File: src/rtl/pc_pkg.sv
// Shared types and constants for the program-counter sequencer.
// Holds the FSM state encoding and the two PC increment sizes.
// Imported by pc_next_sel and pc_sequencer; the PC_RVC_EN macro is not used here.
package pc_pkg;

  // The encoding is visible on state_out, so the values are fixed.
  typedef enum logic [1:0] {
    BOOT = 2'd0,
    RUN  = 2'd1,
    HALT = 2'd2
  } pc_state_e;

  localparam int PC_INC_W = 4;  // 32-bit instruction
  localparam int PC_INC_C = 2;  // 16-bit compressed instruction

endpackage : pc_pkg

File: src/rtl/pc_next_sel.sv
// pc_next_sel: combinational next-PC priority mux with redirect-target alignment check.
// Ports: state/pc_q/accept come from pc_sequencer; trap_req, redirect_*, halt_req and
//   instr_is_c (PC_RVC_EN builds only) come from control; pc_next and misalign_next are its outputs.
// Macro PC_RVC_EN: 2/4-byte increment and halfword alignment; otherwise a fixed 4-byte increment and word alignment.
module pc_next_sel
  import pc_pkg::*;
#(
  parameter int              XLEN     = 64,
  parameter logic [XLEN-1:0] TRAP_VEC = XLEN'('h100)
) (
  input  pc_state_e         state,
  input  logic [XLEN-1:0]   pc_q,
  input  logic              trap_req,
  input  logic              redirect_valid,
  input  logic [XLEN-1:0]   redirect_target,
  input  logic              halt_req,
  input  logic              accept,
`ifdef PC_RVC_EN
  input  logic              instr_is_c,
`endif
  output logic [XLEN-1:0]   pc_next,
  output logic              misalign_next
);

  logic            target_ok;
  logic [XLEN-1:0] inc;

`ifdef PC_RVC_EN
  assign target_ok = (redirect_target[0] == 1'b0);
  assign inc       = instr_is_c ? XLEN'(PC_INC_C) : XLEN'(PC_INC_W);
`else
  assign target_ok = (redirect_target[1:0] == 2'b00);
  assign inc       = XLEN'(PC_INC_W);
`endif

  always_comb begin
    pc_next       = pc_q;
    misalign_next = 1'b0;
    case (state)
      RUN: begin
        if (trap_req) begin
          pc_next = TRAP_VEC;
        end else if (redirect_valid) begin
          // A rejected target vectors to the trap handler rather than fetching garbage.
          pc_next       = target_ok ? redirect_target : TRAP_VEC;
          misalign_next = !target_ok;
        end else if (halt_req) begin
          pc_next = pc_q;
        end else if (accept) begin
          // Plain modular add: the PC wraps silently past the top of the address space.
          pc_next = pc_q + inc;
        end
      end
      HALT: begin
        if (trap_req) begin
          pc_next = TRAP_VEC;
        end else if (redirect_valid) begin
          pc_next       = target_ok ? redirect_target : TRAP_VEC;
          misalign_next = !target_ok;
        end
      end
      default: begin
        pc_next = pc_q;
      end
    endcase
  end

endmodule : pc_next_sel

File: src/rtl/pc_sequencer.sv
// pc_sequencer: fetch-address register with BOOT/RUN/HALT FSM, valid/ready fetch handshake,
//   trap/redirect handling, misalign pulse and an accepted-fetch counter.
// Ports: clk/rst (sync, active-high); stall, redirect_*, trap_req, halt_req, resume, fetch_ready,
//   instr_is_c (PC_RVC_EN only) in; pc_out, fetch_valid, misalign, state_out, fetch_cnt out.
// Macro PC_RVC_EN enables compressed-instruction stepping; fetch_valid is combinational from state and stall.
module pc_sequencer
  import pc_pkg::*;
#(
  parameter int              XLEN      = 64,
  parameter logic [XLEN-1:0] RESET_VEC = '0,
  parameter logic [XLEN-1:0] TRAP_VEC  = XLEN'('h100),
  parameter int              CNT_W     = 32
) (
  input  logic              clk,
  input  logic              rst,
  input  logic              stall,
  input  logic              redirect_valid,
  input  logic [XLEN-1:0]   redirect_target,
  input  logic              trap_req,
  input  logic              halt_req,
  input  logic              resume,
  input  logic              fetch_ready,
`ifdef PC_RVC_EN
  input  logic              instr_is_c,
`endif
  output logic [XLEN-1:0]   pc_out,
  output logic              fetch_valid,
  output logic              misalign,
  output logic [1:0]        state_out,
  output logic [CNT_W-1:0]  fetch_cnt
);

  pc_state_e        state_q, state_d;
  logic [XLEN-1:0]  pc_q, pc_d;
  logic             misalign_q, misalign_d;
  logic [CNT_W-1:0] cnt_q, cnt_d;
  logic             accept;

  assign fetch_valid = (state_q == RUN) && !stall;
  assign accept      = fetch_valid && fetch_ready;

  pc_next_sel #(
    .XLEN     (XLEN),
    .TRAP_VEC (TRAP_VEC)
  ) u_next_sel (
    .state           (state_q),
    .pc_q            (pc_q),
    .trap_req        (trap_req),
    .redirect_valid  (redirect_valid),
    .redirect_target (redirect_target),
    .halt_req        (halt_req),
    .accept          (accept),
`ifdef PC_RVC_EN
    .instr_is_c      (instr_is_c),
`endif
    .pc_next         (pc_d),
    .misalign_next   (misalign_d)
  );

  // Next-state logic. Trap and redirect outrank halt in RUN; trap also pulls HALT back to RUN.
  always_comb begin
    state_d = state_q;
    case (state_q)
      BOOT: state_d = RUN;
      RUN: begin
        if (!trap_req && !redirect_valid && halt_req) begin
          state_d = HALT;
        end
      end
      HALT: begin
        if (trap_req || resume) begin
          state_d = RUN;
        end
      end
      default: state_d = BOOT;
    endcase
  end

  // The counter follows the handshake alone, even when a redirect or trap wins the PC.
  always_comb begin
    cnt_d = cnt_q;
    if (accept) begin
      cnt_d = cnt_q + CNT_W'(1);
    end
  end

  always_ff @(posedge clk) begin
    if (rst) begin
      state_q    <= BOOT;
      pc_q       <= RESET_VEC;
      misalign_q <= 1'b0;
      cnt_q      <= '0;
    end else begin
      state_q    <= state_d;
      pc_q       <= pc_d;
      misalign_q <= misalign_d;
      cnt_q      <= cnt_d;
    end
  end

  assign pc_out    = pc_q;
  assign misalign  = misalign_q;
  assign state_out = state_q;
  assign fetch_cnt = cnt_q;

endmodule : pc_sequencer

File: config.mk
export PLATFORM = ihp-sg13g2
export DESIGN_NAME = pc_sequencer
export DESIGN_NICKNAME = d
export VERILOG_FILES = /design/src/rtl/pc_pkg.sv /design/src/rtl/pc_next_sel.sv /design/src/rtl/pc_sequencer.sv
export SDC_FILE = /design/constraint.sdc
export NUM_CORES = 1
export LEC_CHECK = 0
export BUFFER_PORTS_ARGS = -buffer_cell sg13g2_buf_2
export CORE_MARGIN = 25
export CORE_UTILIZATION = 51
export DETAILED_ROUTE_END_ITERATION = 6
export HOLD_SLACK_MARGIN = 0.1
export PLACE_DENSITY = 0.8
export SYNTH_ARGS = -nofsm -noshare
export SYNTH_HDL_FRONTEND = slang
export SYNTH_SLANG_ARGS = --single-unit
export TNS_END_PERCENT = 30
File: constraint.sdc
create_clock -name clk -period 1.8 [get_ports clk]
set_input_delay 0.18 -clock clk [delete_from_list [all_inputs] [get_ports clk]]
set_output_delay 0.18 -clock clk [all_outputs]
set_load 0.01 [all_outputs]
==> parameters.txt <==
Parameter                              Value

Outcome
  Status    finished with violations
  Violated checks    fanout limit

Power
  Sequential share of power    between 50 and 60%
  Net Switching    0.951 mW
  Clock network fraction of total power    37.8%
  Internal power summed over all cells    4.47 mW
  Maximum VDD drop    15.4 mV
  Combinational group share of total power    7.1%
  Pwr Density    363 nW/um2
  Total Power Consumption    5.42 mW
  Switching power as a share of total power    approximately 18%
  Leakage power    515 nW

Timing
  Setup TNS after final layout    0 ps
  Clock tree skew after final layout    12.6 ps
  Relative slew slack    82.6%
  Final period utilization    between 90% and 100%
  Post-layout minimum cycle time    1750 ps
  Worst hold-check slack    between 100 and 150 ps
  Final setup margin    46.6 ps
  Number of max-slew violations in the final report    0
  Maximum frequency from static timing analysis    0.570 GHz
  Final count of negative-setup-slack endpoints    0
  Unrepaired setup endpoints after global routing    true
  Count of endpoints failing hold in the final timing report    0
  Number of max-fanout violations in the final report    1
  Worst-margin pin slew    roughly 440 ps

Floorplanning
  Area inside the core boundary    roughly 22000 um2
  Full die area    39700 um2
  Num ports    between 150 and 200
  Placement row count    39
  Effective utilization at floorplan    51.8%
  Number of well taps    0
  Height of the die    ~200 um
  Horizontal die dimension    199 um

Drt
  Metal3 wirelength from detailed routing    14700 um
  Average wire per cell in the routed design    29.0 um
  Metal2 routed wirelength after detailed routing    15900 um
  Residual antenna-violating net count after detailed routing    0
  Total iterations of the first detailed-routing run    4
  Initial detailed-routing violation count    472
  Length of routed Metal4 wiring    around 1700 um
  Wirelength, routed    32400 um
  Drc violations    0
  Via density per instance    6.15
  Via count    6874

Synth
  Share of the synthesized area in the top cell type    between 40% and 50%
  Post-Synthesis Cells    782
  Synth warn    1
  Cell type with the largest total area after synthesis    sg13g2_dfrbpq_1
  Post-synthesis register bit count    97
  Synthesized area    11400 um2
  Distinct cells, synth    34
  Top cells by area, synth    sg13g2_dfrbpq_1 42%, sg13g2_nor2_1 4.9%, sg13g2_nand3_1 4.5%, sg13g2_o21ai_1 4.4%, sg13g2_a21oi_1 4.1%
  Fraction of the yosys area taken by sequential cells    around two fifths
  Post-synthesis area per instance    14.5 um2

Place
  Minimum setup slack after placement    about 38 ps
  GPL Wtd Cong    0.550
  Post-place instance area    about 14000 um2
  Post-detailed-placement half-perimeter wirelength    approximately 26000 um
  Number of port buffers    169
  Cell total after placement    ~1100

Clocking
  Cell at the root of the clock tree    sg13g2_buf_8
  CTS max path bufs    2
  Clock-pin slew on the worst setup and hold paths    30 ps
  Number of H-tree levels    4
  # clock sinks    97
  CTS tree    built
  Clock insertion delay at the later pin of the skew report    300 ps
  Number of buffers created by CTS    17

Final layout
  Final design utilization    68.2%
  Post-route cell area    between 10000 and 15000 um2
  Share of cells above drive strength 1    a little under a fifth
  Final Instance Count excl. Fillers    ~1100
  Total Nets Final    1176
  Number of antenna cells inserted    0
  Area added between synthesis and finish    31.5%

Min path
  Worst min-delay path class    in2reg

Global routing
  Overflow left after global routing    0
  Antenna violations before repair    0
  Maximum number of pins on one net before global-route repair    17
  Total routing resource utilization after global routing    ~11%
  Global-route wire length before repair    roughly 48000 um
  Vias in the first global route    6733

Critical path
  Kind of critical path    reg2reg
  Critical Path AT    roughly 1900 ps
  Required arrival time at the worst endpoint    1970 ps
  CP Capture Type    flip-flop
  Maximum net fanout on the critical path    8
  Startpoint type of the worst setup path    flip-flop

Flow run
  MaxCap Viol Count    0
placed cells by master (no fill, tap or decap), types with 5 or more instances in the layout:
master,n
sg13g2_buf_2,185
sg13g2_dfrbpq_1,97
sg13g2_tiehi,97
sg13g2_nor2_1,76
sg13g2_buf_1,64
sg13g2_nand2_1,57
sg13g2_nand3_1,57
sg13g2_o21ai_1,55
sg13g2_a21oi_1,52
sg13g2_inv_1,44
sg13g2_nand4_1,38
sg13g2_nor3_1,34
sg13g2_a22oi_1,31
sg13g2_xnor2_1,27
sg13g2_dlygate4sd3_1,25
sg13g2_xor2_1,24
sg13g2_and2_1,22
sg13g2_and4_1,21
sg13g2_a221oi_1,17
sg13g2_buf_16,16
sg13g2_nor4_1,14
sg13g2_nand2b_1,9
sg13g2_or3_1,8
sg13g2_a21o_1,8
sg13g2_and3_1,8
sg13g2_nand3b_1,5
worst max-delay path: stages (launching register included):
cell and delay, ps:
sg13g2_dfrbpq_1 270, sg13g2_nand4_1 270, sg13g2_nor4_1 360, sg13g2_and4_1 320, sg13g2_nand4_1 180, sg13g2_a21o_1 150
sg13g2_a22oi_1 70
registers in the layout, summed over array words and instances (netlist names):
| name | count |
|---|---|
| fetch_cnt | 32 |
| misalign | 1 |
| pc_out | 62 |
| state_out | 2 |
synth_stat cells:
master / n
sg13g2_inv_1: 29
sg13g2_nand3b_1: 5
sg13g2_nor3_1: 35
sg13g2_xnor2_1: 27
sg13g2_mux2_1: 4
sg13g2_or4_1: 2
sg13g2_nor2b_2: 1
sg13g2_or3_1: 8
sg13g2_buf_2: 15
sg13g2_nor2_1: 77
sg13g2_nand2_1: 57
sg13g2_nor4_2: 3
sg13g2_or2_1: 4
sg13g2_and3_1: 8
sg13g2_nand2b_1: 9
sg13g2_a22oi_1: 31
sg13g2_nor4_1: 14
sg13g2_buf_1: 53
sg13g2_nand4_1: 38
sg13g2_a21oi_1: 52
sg13g2_tiehi: 1
sg13g2_buf_4: 1
sg13g2_a221oi_1: 17
sg13g2_nor2_2: 1
sg13g2_and2_1: 22
sg13g2_dfrbpq_1: 97
sg13g2_buf_8: 1
sg13g2_nand3_1: 57
sg13g2_a21o_1: 8
sg13g2_tielo: 1
sg13g2_o21ai_1: 55
sg13g2_xor2_1: 24
sg13g2_and4_1: 21
sg13g2_nor2b_1: 4
logic make-up after synthesis:
kind of cell | after synthesis | share of synthesized area [%]
AOI/OAI and AO/OA | 163 | 14.6
xor gates and xnor gates | 51 | 6.51
buffers and inverters | 99 | 6.30
DFF | 97 | 41.8
muxes | 4 | 0.638
other | 2 | 0.128
and+or+nand+nor | 366 | 30.1
area by class of cell:
class	count	area, um2
Sequential cell	97	4750
Inverter	29	158
Multi-Input combinational cell	584	5900
Timing Repair Buffer	276	2600
Fill cell	1131	6980
Tie cell	99	719
Clock inverter	15	81.6
Clock buffer	17	749
repair_timing:
item	CTS	global route
hold buffers	23	2
hold endpoints to repair	23	2
setup endpoints to repair	0	16
resized for setup	0	2
setup buffers	0	3
power groups by stage:
| stage | registers [mW] | clock network (mW) | logic, mW |
|---|---|---|---|
| final | 2.98 | 2.05 | 0.385 |
| after global routing | 2.99 | 2.15 | 0.419 |
| after CTS | 2.98 | 2.06 | 0.372 |
| after detailed placement | 3.01 | 0 | 0.338 |
| after global placement | 3.01 | 0 | 0.335 |
| after floorplan | 3.01 | 0 | 0.172 |
metal layers:
layer / share of wire (%) / global-route usage, %
Metal3: 45 / 17.1
Metal4: 5.3 / 0.618
Metal5: 0.18 / 0
Metal2: 49 / 26.2
worst paths after layout:
path                                           endpoint                    start  cells past startpoint  slack [ps]
worst max-delay path            pc_out[57]$_SDFFE_PP0P_  pc_out[32]$_SDFFE_PP0P_                      6          50
worst min-delay path            pc_out[28]$_SDFFE_PP0P_      redirect_target[28]                      3         120
worst min register to register  pc_out[43]$_SDFFE_PP0P_  pc_out[43]$_SDFFE_PP0P_                      2         330
worst max register to register  pc_out[57]$_SDFFE_PP0P_  pc_out[32]$_SDFFE_PP0P_                      6          50
Power figures use the tool's default switching activity.
